### src/rtl/kval_sweep_sequencer.sv
// Linear sweep sequencer for the 40-bit synthesizer tuning word kval.
// Define KVAL_SWEEP_BIDIR_EN for a continuous triangle sweep instead of a single pass.
module kval_sweep_sequencer #(
    parameter int KW     = 40,
    parameter int DW     = 24,
    parameter int SETTLE = 48
) (
    input  logic          CLK67MHZ,
    input  logic          resetPort,
    input  logic          start,
    input  logic          abort,
    input  logic [KW-1:0] start_k,
    input  logic [KW-1:0] stop_k,
    input  logic [KW-1:0] step_k,
    input  logic [DW-1:0] dwell,
    output logic [KW-1:0] kval,
    output logic          busy,
    output logic          step_strobe,
    output logic          done,
    output logic          err
);

    typedef enum logic [1:0] {
        S_IDLE,
        S_SETTLE,
        S_DWELL,
        S_DONE
    } state_e;

    state_e        state_q, state_d;
    logic [DW-1:0] cnt_q, cnt_d;
    logic [KW-1:0] kval_q, kval_d;
    logic [KW-1:0] hi_q, hi_d;
    logic [KW-1:0] step_q, step_d;
    logic [DW-1:0] dwell_q, dwell_d;
    logic          strobe_q, strobe_d;
    logic          done_q, done_d;
    logic          err_q, err_d;
    logic          busy_q, busy_d;
    logic [KW:0]   up_sum;
    logic [KW-1:0] up_next;
`ifdef KVAL_SWEEP_BIDIR_EN
    logic [KW-1:0] lo_q, lo_d;
    logic          dir_q, dir_d;
    logic [KW:0]   dn_diff;
    logic [KW-1:0] dn_next;
`endif

    // Sum kept one bit wider so a carry out clamps to the stop word instead of wrapping
    assign up_sum  = {1'b0, kval_q} + {1'b0, step_q};
    assign up_next = (up_sum[KW] || (up_sum[KW-1:0] >= hi_q)) ? hi_q : up_sum[KW-1:0];
`ifdef KVAL_SWEEP_BIDIR_EN
    assign dn_diff = {1'b0, kval_q} - {1'b0, step_q};
    assign dn_next = (dn_diff[KW] || (dn_diff[KW-1:0] <= lo_q)) ? lo_q : dn_diff[KW-1:0];
`endif

    always_comb begin
        state_d  = state_q;
        cnt_d    = cnt_q;
        kval_d   = kval_q;
        hi_d     = hi_q;
        step_d   = step_q;
        dwell_d  = dwell_q;
        strobe_d = 1'b0;
        done_d   = 1'b0;
        err_d    = err_q;
`ifdef KVAL_SWEEP_BIDIR_EN
        lo_d     = lo_q;
        dir_d    = dir_q;
`endif
        unique case (state_q)
            S_IDLE: begin
                if (start) begin
                    if ((step_k == '0) || (start_k > stop_k)) begin
                        err_d = 1'b1;
                    end else begin
                        hi_d     = stop_k;
                        step_d   = step_k;
                        dwell_d  = (dwell == '0) ? DW'(1) : dwell;
                        kval_d   = start_k;
                        strobe_d = 1'b1;
                        err_d    = 1'b0;
                        cnt_d    = '0;
                        state_d  = S_SETTLE;
`ifdef KVAL_SWEEP_BIDIR_EN
                        lo_d     = start_k;
                        dir_d    = 1'b1;
`endif
                    end
                end
            end
            S_SETTLE: begin
                if (cnt_q == DW'(SETTLE - 1)) begin
                    cnt_d   = '0;
                    state_d = S_DWELL;
                end else begin
                    cnt_d = cnt_q + DW'(1);
                end
            end
            S_DWELL: begin
                if (cnt_q == dwell_q - DW'(1)) begin
                    cnt_d = '0;
`ifdef KVAL_SWEEP_BIDIR_EN
                    state_d  = S_SETTLE;
                    strobe_d = 1'b1;
                    if (dir_q) begin
                        if (kval_q == hi_q) begin
                            dir_d  = 1'b0;
                            kval_d = dn_next;
                        end else begin
                            kval_d = up_next;
                        end
                    end else begin
                        if (kval_q == lo_q) begin
                            dir_d  = 1'b1;
                            kval_d = up_next;
                        end else begin
                            kval_d = dn_next;
                        end
                    end
`else
                    if (kval_q == hi_q) begin
                        state_d = S_DONE;
                        done_d  = 1'b1;
                    end else begin
                        kval_d   = up_next;
                        strobe_d = 1'b1;
                        state_d  = S_SETTLE;
                    end
`endif
                end else begin
                    cnt_d = cnt_q + DW'(1);
                end
            end
            S_DONE: begin
                state_d = S_IDLE;
            end
            default: begin
                state_d = S_IDLE;
            end
        endcase
        // Abort overrides any step or completion decided above
        if (abort && (state_q != S_IDLE)) begin
            state_d  = S_IDLE;
            kval_d   = kval_q;
            strobe_d = 1'b0;
            done_d   = 1'b0;
            cnt_d    = '0;
        end
        busy_d = (state_d == S_SETTLE) || (state_d == S_DWELL);
    end

    always_ff @(posedge CLK67MHZ or posedge resetPort) begin
        if (resetPort) begin
            state_q  <= S_IDLE;
            cnt_q    <= '0;
            kval_q   <= '0;
            hi_q     <= '0;
            step_q   <= '0;
            dwell_q  <= '0;
            strobe_q <= 1'b0;
            done_q   <= 1'b0;
            err_q    <= 1'b0;
            busy_q   <= 1'b0;
`ifdef KVAL_SWEEP_BIDIR_EN
            lo_q     <= '0;
            dir_q    <= 1'b1;
`endif
        end else begin
            state_q  <= state_d;
            cnt_q    <= cnt_d;
            kval_q   <= kval_d;
            hi_q     <= hi_d;
            step_q   <= step_d;
            dwell_q  <= dwell_d;
            strobe_q <= strobe_d;
            done_q   <= done_d;
            err_q    <= err_d;
            busy_q   <= busy_d;
`ifdef KVAL_SWEEP_BIDIR_EN
            lo_q     <= lo_d;
            dir_q    <= dir_d;
`endif
        end
    end

    assign kval        = kval_q;
    assign busy        = busy_q;
    assign step_strobe = strobe_q;
    assign done        = done_q;
    assign err         = err_q;

endmodule

### config.mk
export PLATFORM = asap7
export DESIGN_NAME = kval_sweep_sequencer
export DESIGN_NICKNAME = d
export VERILOG_FILES = /design/src/rtl/kval_sweep_sequencer.sv
export SDC_FILE = /design/constraint.sdc
export NUM_CORES = 1
export LEC_CHECK = 0
export ABC_AREA = 1
export ABC_CLOCK_PERIOD_IN_PS = 663
export BUFFER_PORTS_ARGS = -buffer_cell BUFx4_ASAP7_75t_R
export CAP_MARGIN = 5
export CORE_MARGIN = 1.5
export CORE_UTILIZATION = 50
export CORNER = TC
export CTS_CLUSTER_DIAMETER = 20
export DETAILED_ROUTE_END_ITERATION = 8
export PLACE_DENSITY = 0.71
export SKIP_CTS_REPAIR_TIMING = 1
export SYNTH_ARGS = -nofsm -noshare
export SYNTH_HDL_FRONTEND = slang
export SYNTH_SLANG_ARGS = --single-unit
### constraint.sdc
# times in ps, capacitances in fF
create_clock -name CLK67MHZ -period 663 [get_ports CLK67MHZ]
set_input_delay 66.3 -clock CLK67MHZ [delete_from_list [all_inputs] [get_ports CLK67MHZ]]
set_output_delay 66.3 -clock CLK67MHZ [all_outputs]
set_load 10 [all_outputs]
==> results.rst, run 1 <==
.. list-table::
   :header-rows: 1

   * - Metric
     - Value
   * - Status
     - finished, final reports clean
   * - Top cells by instance count after synthesis
     - 332 x NOR2x1, 331 x INVx1, 281 x AOI21x1, 187 x NAND2x1, 174 x DFFASRHQNx1
   * - Max Root-Sink Buffers
     - 2
   * - Count of buffers from port buffering
     - 191
   * - Transition time of the tightest slew-check pin
     - 270 ps
   * - Top-area cell type share of the netlist area
     - 0.234
   * - Setup Viol. Count Final
     - 0
   * - Global placer's final weighted congestion
     - 0.625
   * - Ports
     - 192
   * - First-pass GRT wire length
     - 10900 µm
   * - Total global routing track utilization
     - 0.124
   * - Top FF cell, synth
     - DFFASRHQNx1
   * - # clock sinks
     - 174
   * - Post-synthesis async set-or-reset flop share
     - 1.00
   * - Critical Path AT
     - 684 ps
   * - Average vias per placed instance
     - 7.52
   * - Worst Setup Slack, final
     - 37.0 ps
   * - Class of the worst hold path
     - input port to flop
   * - Final slew viol count
     - 0
   * - Final hold slack
     - 4.56 ps
   * - Antenna violation net count after detailed routing
     - 0
   * - Relative slew margins
     - 0.157
   * - WL final
     - 7340 µm
   * - Number of cells traversed by the worst hold path
     - 2
   * - Cells after synthesis
     - 2333
   * - Post-placement cell count
     - 2794
   * - Clock latency on the worst-skew pair
     - 97 ps
   * - FP Rows
     - 87
   * - Cts bufs inserted
     - 17
   * - CTS H-tree lvls
     - 4
   * - Max-cap viol count
     - 0
   * - Max Clock Freq
     - 1.60 GHz
   * - CTS clock-pin slew for the worst setup and hold paths
     - 15 ps
   * - Clock tree from TritonCTS
     - built
   * - Starting density of the core
     - 0.507
   * - Number of filler cells placed in the layout
     - 2959
   * - Cell area after technology mapping
     - 282 µm²
   * - Kind of critical path
     - flop to flop
   * - Worst path required time
     - 721 ps
   * - Layout net count
     - 2821
   * - Largest driver fanout on the critical path
     - 14
   * - Via Count
     - 21500
   * - CTS root buf
     - BUFx8
   * - Height of the chip
     - 26.8 µm
   * - Core region area
     - 557 µm²
   * - Library cell with the highest instance count after synthesis
     - NOR2x1
   * - Detailed-routing iteration count for the pre-antenna-repair pass
     - 4
   * - Reg2Reg Depth
     - 21
   * - Largest net degree at the start of global routing
     - 105
   * - Warnings from Yosys
     - 1
   * - Average wire length per cell after detail routing
     - 2.57 µm
   * - Total gr overflow
     - 0
   * - Post-Layout Cell Count
     - 2858
   * - Period utilisation layout
     - 0.944
   * - FF-to-FF setup slack
     - 37 ps
   * - Capture point of the worst reg-to-reg path
     - kval[34]$_DFFE_PP0P_
   * - Worst reg2reg startpoint
     - step_q[0]$_DFFE_PP0P_
   * - Initial DRC Count
     - 292
   * - Drc violations
     - 0
   * - CP Launch Point
     - step_q[0]$_DFFE_PP0P_
   * - Setup repair after global routing missed its margin
     - no
   * - Routed wire length on M4
     - 779 µm
   * - Time the final worst path needs with I/O delays and setup
     - 626 ps
   * - DP Wirelength
     - 6120 µm
   * - X dimension of the die
     - 26.8 µm
   * - Vias in the first global route
     - 19600
   * - Aggregate negative setup slack
     - 0 ps
   * - Flip-flop and latch count after synthesis
     - 174
   * - Post-Synthesis Mean Instance Area
     - 0.121 µm²
   * - DP Worst Slack
     - 50.2 ps
   * - Syn-to-layout area delta
     - 12.5%
   * - Total inserted antenna cells
     - 0
   * - Number of distinct standard cells referenced by the synthesized netlist
     - 47
   * - Total Die Area
     - 716 µm²
   * - Worst min-delay path endpoint
     - dwell_q[18]$_DFFE_PP0P_
   * - WL M3
     - 3710 µm
   * - Synth area leaders
     - DFFASRHQNx1 23%, AOI21x1 12%, NOR2x1 10%
   * - Cell taking the most area after synthesis
     - DFFASRHQNx1
   * - Startpoint of the worst hold path
     - dwell[18]
   * - Detailed-routing wirelength on M2
     - 2600 µm
   * - Number of failing hold endpoints at the final stage
     - 0
   * - Kind of start point of the critical path
     - flop
   * - Clock tree skew after final layout
     - 21.5 ps
   * - Proportion of layout cells with a drive suffix above 1
     - 0.232
   * - Sequential-to-total area share from yosys stat
     - 0.234
   * - Crit end category
     - flop
==> metal layers <==
layer,GRT usage,share of wire
M2,0.277,0.35
M3,0.260,0.51
M4,0.0328,0.11
M5,0.0294,0.033
M6,0,0.00014
M7,0,0
==> how the worst max path moves through the flow <==
stage / to / slack (ps)
floorplan: kval[1]$_DFFE_PP0P_ / 67
global placement: kval[34]$_DFFE_PP0P_ / 60
detailed placement: kval[4]$_DFFE_PP0P_ / 50
CTS: kval[34]$_DFFE_PP0P_ / 50
global route: kval[34]$_DFFE_PP0P_ / 13
finish: kval[34]$_DFFE_PP0P_ / 37
==> kinds of logic after synthesis <==
kind of cell,after synthesis,synth area share
AO/OA/AOI/OAI,680,0.267
flip-flops,174,0.234
AND/OR/NAND/NOR,861,0.312
XOR/XNOR,163,0.0930
buffers and inverters,444,0.0895
other,1,0.000155
adder cells (fa/ha/maj),10,0.00491
==> layout by cell type (no fill, tap or decap), types with 11 or more instances in the layout <==
cell type    count
AO22x1          11
AO221x1         11
BUFx6f          13
OR5x1           14
OR2x2           16
NOR2x1         332
BUFx16f         16
NOR3x1         108
AND2x2          87
AO21x1         165
AOI21x1        281
NAND2x1        187
TIEHIx1        174
INVx2           12
NAND3x1         29
DFFASRHQNx1    174
AND3x1          20
XNOR2x2         46
OR3x1           13
INVx1          328
BUFx4          191
XOR2x2         110
OR4x1           14
OA21x2          20
NAND2x2         18
BUFx2           32
OAI21x1        168
==> layout make-up <==
cell class	count	area (µm²)	area share
inverter	342	15.2	0.0479
multi-input combinational	1714	191	0.601
clock inverter	9	1.11	0.00349
tie	174	7.61	0.0240
tap	174	5.07	0.0160
sequential	174	66.0	0.208
clock buffer	22	6.27	0.0197
timing repair buffer	249	25.4	0.0801
==> per-stage QoR <==
stage	instance area, µm²	util
3_3_place_gp	307	0.552
2_1_floorplan	290	-
5_1_grt	318	0.570
3_5_place_dp	307	0.552
4_1_cts	315	0.565
6_report	318	0.570
==> critical path, cell delays in order (launching register included) <==
cell and delay [ps]:
DFFASRHQNx1 75, NOR2x1 31, FAx1 37, INVx1 30, NAND2x1 22, AOI21x1 24
NAND3x1 28, AOI21x1 19, OAI21x1 27, NAND2x1 21, AOI21x1 22, OAI21x1 18
NAND2x1 21, NOR2x1 19, NAND2x2 21, NOR2x2 20, NAND2x2 19, NOR2x2 24
BUFx3 45, NOR3x1 23, OAI21x1 14, AOI21x1 18
==> registers in the layout, summed over array words and instances, names as in the netlist <==
register	cells
step_q	40
state_q	2
dwell_q	24
busy	1
err	1
step_strobe	1
done	1
cnt_q	24
hi_q	40
kval	40
Power of run 1 is not shown: default switching activity piles up to over one toggle a cycle in this logic, so the estimate is an artifact.
==> run 2, diff against run 1 <==
Settings changed: HOLD_SLACK_MARGIN set to 12.0.
==> results.rst, run 2 (same netlist as run 1, synthesis figures left out) <==
.. list-table::
   :header-rows: 1

   * - Metric
     - Value
   * - Status
     - finished, final reports clean
   * - First-pass GRT wire length
     - 10900 µm (unchanged)
   * - Period utilisation layout
     - 0.942 (-0.00192)
   * - Average wire length per cell after detail routing
     - 2.51 µm (-2.1%)
   * - X dimension of the die
     - 26.8 µm (unchanged)
   * - Post-placement cell count
     - 2794 (unchanged)
   * - Count of buffers from port buffering
     - 191 (unchanged)
   * - Initial DRC Count
     - 315 (+7.9%)
   * - Crit end category
     - flop
   * - Vias in the first global route
     - 19600 (unchanged)
   * - CTS H-tree lvls
     - 4 (unchanged)
   * - Height of the chip
     - 26.8 µm (unchanged)
   * - Total gr overflow
     - 0 (unchanged)
   * - Syn-to-layout area delta
     - 14.5%
   * - Antenna violation net count after detailed routing
     - 0 (unchanged)
   * - Class of the worst hold path
     - input port to flop
   * - Max-cap viol count
     - 0 (unchanged)
   * - Final std cell area, no fill
     - 323 µm² (+1.8%)
   * - Critical Path AT
     - 685 ps (about the same)
   * - Layout net count
     - 2898 (+2.7%)
   * - Kind of start point of the critical path
     - flop
   * - Setup Viol. Count Final
     - 0 (unchanged)
   * - DP Wirelength
     - 6120 µm (unchanged)
   * - Total Die Area
     - 716 µm² (unchanged)
   * - Buffer and inverter count on the worst path
     - 2 (unchanged)
   * - WL final
     - 7380 µm (+0.57%)
   * - Global placer's final weighted congestion
     - 0.625 (unchanged)
   * - Time the final worst path needs with I/O delays and setup
     - 625 ps (-1.27 ps)
   * - Via Count
     - 21800 (+1.5%)
   * - Clock latency on the worst-skew pair
     - 96 ps (about the same)
   * - # clock sinks
     - 174 (unchanged)
   * - Clock tree from TritonCTS
     - built
   * - Detailed-routing iteration count for the pre-antenna-repair pass
     - 4 (unchanged)
   * - Clock tree skew after final layout
     - 21.0 ps (-0.541 ps)
   * - Ports
     - 192 (unchanged)
   * - Average vias per placed instance
     - 7.43 (-1.1%)
   * - Starting density of the core
     - 0.507 (unchanged)
   * - Leading cell type in the layout, fill and taps excluded
     - NOR2x1
   * - Routed wire length on M4
     - 784 µm (+0.64%)
   * - Drc violations
     - 0 (unchanged)
   * - CTS root buf
     - BUFx8
   * - Total global routing track utilization
     - 0.124 (unchanged)
   * - Cells along the critical path
     - NOR2x1 > FAx1 > INVx1 > NAND2x1 > AOI21x1 > NAND3x1 > AOI21x1 > OAI21x1 > NAND2x1 > AOI21x1 > OAI21x1 > NAND2x1 > NOR2x1 > NAND2x2 > NOR2x2 > NAND2x2 > NOR2x2 > BUFx3 > NOR3x1 > OAI21x1 > AOI21x1
   * - Cell repeated most along the worst path
     - AOI21x1
   * - CP delay by family, top
     - simple AND/OR/NAND/NOR gates
   * - Highest cell delay on the worst timing path
     - 75 ps (about the same)
   * - WL M3
     - 3740 µm (+0.70%)
   * - Final slew viol count
     - 0 (unchanged)
   * - Max Root-Sink Buffers
     - 2 (unchanged)
   * - Worst path required time
     - 723 ps (about the same)
   * - Max Clock Freq
     - 1.60 GHz (+0.20%)
   * - Detailed-routing wirelength on M2
     - 2600 µm (about the same)
   * - Number of failing hold endpoints at the final stage
     - 0 (unchanged)
   * - Core region area
     - 557 µm² (unchanged)
   * - DP Area
     - 307 µm² (unchanged)
   * - Cts bufs inserted
     - 17 (unchanged)
   * - FP Rows
     - 87 (unchanged)
   * - Aggregate negative setup slack
     - 0 ps (unchanged)
   * - Largest driver fanout on the critical path
     - 14 (unchanged)
   * - Relative slew margins
     - 0.145 (-0.0121)
   * - Setup repair after global routing missed its margin
     - no
   * - Proportion of layout cells with a drive suffix above 1
     - 0.253 (+0.0214)
   * - Commonest cells after routing, fill and taps aside
     - 332 x NOR2x1, 328 x INVx1, 281 x AOI21x1, 191 x BUFx4, 187 x NAND2x1
   * - Post-Layout Cell Count
     - 2935 (+2.7%)
   * - Number of filler cells placed in the layout
     - 2940 (-0.64%)
   * - Slowest cell on crit path
     - DFFASRHQNx1
   * - Transition time of the tightest slew-check pin
     - 274 ps (+3.86 ps)
   * - Kind of critical path
     - flop to flop
   * - Total inserted antenna cells
     - 0 (unchanged)
   * - Largest net degree at the start of global routing
     - 105 (unchanged)
   * - CTS clock-pin slew for the worst setup and hold paths
     - 15 ps (about the same)
[run 2: layout make-up]
type | count | area (µm²) | share of cell area
tap | 174 | 5.07 | 0.0157
sequential | 174 | 66.0 | 0.204
timing repair buffer | 326 | 31.1 | 0.0961
inverter | 342 | 15.2 | 0.0470
clock buffer | 22 | 6.27 | 0.0194
tie | 174 | 7.61 | 0.0235
multi-input combinational | 1714 | 191 | 0.591
clock inverter | 9 | 1.11 | 0.00343
[run 2: path summary, 6_finish.rpt]
path / startpoint / to / slack [ps] / depth (start not counted)
worst min-delay path: stop_k[15] / hi_q[15]$_DFFE_PP0P_ / 17 / 2
worst min register to register: cnt_q[2]$_DFFE_PP0P_ / cnt_q[3]$_DFFE_PP0P_ / 72 / 3
worst max-delay path: step_q[0]$_DFFE_PP0P_ / kval[34]$_DFFE_PP0P_ / 38 / 21
worst max register to register: step_q[0]$_DFFE_PP0P_ / kval[34]$_DFFE_PP0P_ / 38 / 21
min in group asynchronous: resetPort / dwell_q[4]$_DFFE_PP0P_ / 26 / 2
max in group asynchronous: resetPort / hi_q[9]$_DFFE_PP0P_ / 467 / 3
[run 2: per-stage QoR]
stage	worst slack, ps	hold WS, ps	util
2_1_floorplan	66.9	68.7	-
3_3_place_gp	60.2	72.0	0.552
3_5_place_dp	50.2	71.5	0.552
4_1_cts	50.0	2.11	0.565
5_1_grt	13.1	11.8	0.580
6_report	38.3	17.3	0.580
[run 2: layer usage]
layer,global-route usage,part of all wire,vias up
M5,0.0294,0.034,0
M6,0,0,0
M2,0.277,0.35,12000
M3,0.260,0.51,1371
M4,0.0328,0.11,191
M1,-,-,8227
M7,0,0,-
Power of run 2 is left out for the same reason.
==> run 3, diff against run 2 <==
Settings changed: CTS_BUF_LIST set to BUFx16f_ASAP7_75t_R.
==> results.rst, run 3 (same netlist as run 1, synthesis figures left out) <==
.. list-table::
   :header-rows: 1

   * - Metric
     - Value
   * - Transition time of the tightest slew-check pin
     - 271 ps (-2.30 ps)
   * - Buffer and inverter count on the worst path
     - 2 (unchanged)
   * - Clock tree skew after final layout
     - 29.8 ps (+8.79 ps)
   * - Time the final worst path needs with I/O delays and setup
     - 630 ps (+5.57 ps)
   * - Number of failing hold endpoints at the final stage
     - 0 (unchanged)
   * - Layout net count
     - 2814 (-2.9%)
   * - Total inserted antenna cells
     - 0 (unchanged)
   * - Total global routing track utilization
     - 0.123 (about the same)
   * - DP Wirelength
     - 6120 µm (unchanged)
   * - Kind of critical path
     - flop to flop
   * - Reg2Reg Depth
     - 21 (unchanged)
   * - Commonest cells after routing, fill and taps aside
     - 332 x NOR2x1, 328 x INVx1, 281 x AOI21x1, 191 x BUFx4, 187 x NAND2x1
   * - Total Die Area
     - 716 µm² (unchanged)
   * - Largest driver fanout on the critical path
     - 14 (unchanged)
   * - FP Rows
     - 87 (unchanged)
   * - Cells along the critical path
     - NOR2x1 > FAx1 > INVx1 > NAND2x1 > AOI21x1 > NAND3x1 > AOI21x1 > OAI21x1 > NAND2x1 > AOI21x1 > OAI21x1 > NAND2x1 > NOR2x1 > NAND2x2 > NOR2x2 > NAND2x2 > NOR2x2 > BUFx3 > NOR3x1 > OAI21x1 > AOI21x1
   * - Setup repair after global routing missed its margin
     - no
   * - Antenna violation net count after detailed routing
     - 0 (unchanged)
   * - Crit end category
     - flop
   * - Total gr overflow
     - 0 (unchanged)
   * - Kind of start point of the critical path
     - flop
   * - Logic depth of the worst setup path including buffers
     - 21 (unchanged)
   * - Clock tree from TritonCTS
     - built
   * - Count of buffers from port buffering
     - 191 (unchanged)
   * - Relative slew margins
     - 0.152 (+0.00719)
   * - X dimension of the die
     - 26.8 µm (unchanged)
   * - Class of the worst hold path
     - input port to flop
   * - Cell repeated most along the worst path
     - AOI21x1
   * - CTS H-tree lvls
     - 4 (unchanged)
   * - # clock sinks
     - 174 (unchanged)
   * - CTS clock-pin slew for the worst setup and hold paths
     - 15 ps (about the same)
   * - End point of the critical path
     - kval[28]$_DFFE_PP0P_
   * - Worst path required time
     - 702 ps (-21 ps)
   * - Initial DRC Count
     - 305 (-3.2%)
   * - Slowest cell on crit path
     - DFFASRHQNx1
   * - Average vias per placed instance
     - 7.55 (+1.6%)
   * - CTS root buf
     - BUFx16f
   * - Via Count
     - 21500 (-1.3%)
   * - Setup Viol. Count Final
     - 0 (unchanged)
   * - Critical Path AT
     - 669 ps (-16 ps)
   * - Average wire length per cell after detail routing
     - 2.57 µm (+2.3%)
   * - Vias in the first global route
     - 19600 (-0.14%)
   * - Max Root-Sink Buffers
     - 2 (unchanged)
   * - Worst reg2reg startpoint
     - step_q[0]$_DFFE_PP0P_
   * - Core region area
     - 557 µm² (unchanged)
   * - Capture point of the worst reg-to-reg path
     - kval[28]$_DFFE_PP0P_
   * - Drc violations
     - 0 (unchanged)
   * - Global placer's final weighted congestion
     - 0.625 (unchanged)
   * - Clock latency on the worst-skew pair
     - 86 ps (-11 ps)
   * - Period utilisation layout
     - 0.951 (+0.00840)
   * - FF-to-FF setup slack
     - 33 ps (-6 ps)
   * - WL final
     - 7330 µm (-0.66%)
   * - Detailed-routing iteration count for the pre-antenna-repair pass
     - 4 (unchanged)
   * - Height of the chip
     - 26.8 µm (unchanged)
   * - Max Clock Freq
     - 1.59 GHz (-0.88%)
   * - CP Launch Point
     - step_q[0]$_DFFE_PP0P_
   * - Max-cap viol count
     - 0 (unchanged)
   * - Ports
     - 192 (unchanged)
   * - Leading cell type in the layout, fill and taps excluded
     - NOR2x1
   * - Highest cell delay on the worst timing path
     - 75 ps (about the same)
   * - Syn-to-layout area delta
     - 12.2%
   * - CP delay by family, top
     - simple AND/OR/NAND/NOR gates
   * - First-pass GRT wire length
     - 10900 µm (-0.19%)
   * - Final slew viol count
     - 0 (unchanged)
   * - Status
     - finished, final reports clean
   * - Largest net degree at the start of global routing
     - 105 (unchanged)
   * - Proportion of layout cells with a drive suffix above 1
     - 0.230 (-0.0234)
   * - Starting density of the core
     - 0.507 (unchanged)
   * - Aggregate negative setup slack
     - 0 ps (unchanged)
   * - Cts bufs inserted
     - 17 (unchanged)
## run 3: per-layer routing
layer / share of wire / routed length, µm / track usage
M7: 0 / 0 / 0
M6: 0.00014 / 1 / 0
M5: 0.034 / 247 / 0.0296
M4: 0.10 / 758 / 0.0330
M3: 0.50 / 3700 / 0.260
M2: 0.36 / 2620 / 0.276
## run 3: layout make-up
| type | count | area, µm² |
|---|---|---|
| tap | 174 | 5.07 |
| clock buffer | 17 | 5.45 |
| tie | 174 | 7.61 |
| fill | 2964 | 240 |
| timing repair buffer | 242 | 24.9 |
| clock inverter | 14 | 1.40 |
| multi-input combinational | 1714 | 191 |
| inverter | 342 | 15.2 |
| sequential | 174 | 66.0 |
## run 3: worst register-to-register path, delay by kind of cell, from the launching register on
family	cells	stage delay [ps]
AO/OA/AOI/OAI	7	143
adder cells (fa/ha/maj)	1	38
buffers and inverters	2	77
AND/OR/NAND/NOR	11	253
flip-flops	1	75
## run 3: how the worst min path moves through the flow
stage                               to            startpoint  depth (start not counted)  slack (ps)
6_report           hi_q[4]$_DFFE_PP0P_             stop_k[4]                          2          16
5_1_grt        dwell_q[19]$_DFFE_PP0P_             dwell[19]                          2          13
4_1_cts         dwell_q[6]$_DFFE_PP0P_              dwell[6]                          2          21
3_5_place_dp      cnt_q[3]$_DFFE_PP0P_  cnt_q[3]$_DFFE_PP0P_                          3          72
3_3_place_gp      cnt_q[3]$_DFFE_PP0P_  cnt_q[3]$_DFFE_PP0P_                          3          72
2_1_floorplan     cnt_q[3]$_DFFE_PP0P_  cnt_q[3]$_DFFE_PP0P_                          3          69
## run 3: stage by stage
step,hold WS [ps],std cells,setup slack [ps],cell area [µm²],util
after global placement,72.0,2794,60.2,307,0.552
final,15.6,2851,32.7,317,0.569
after floorplan,68.7,2506,66.9,290,-
after detailed placement,71.5,2794,50.2,307,0.552
after CTS,20.7,2825,49.7,314,0.564
after global routing,13.0,2851,10.2,317,0.569
Power of run 3 is left out for the same reason.
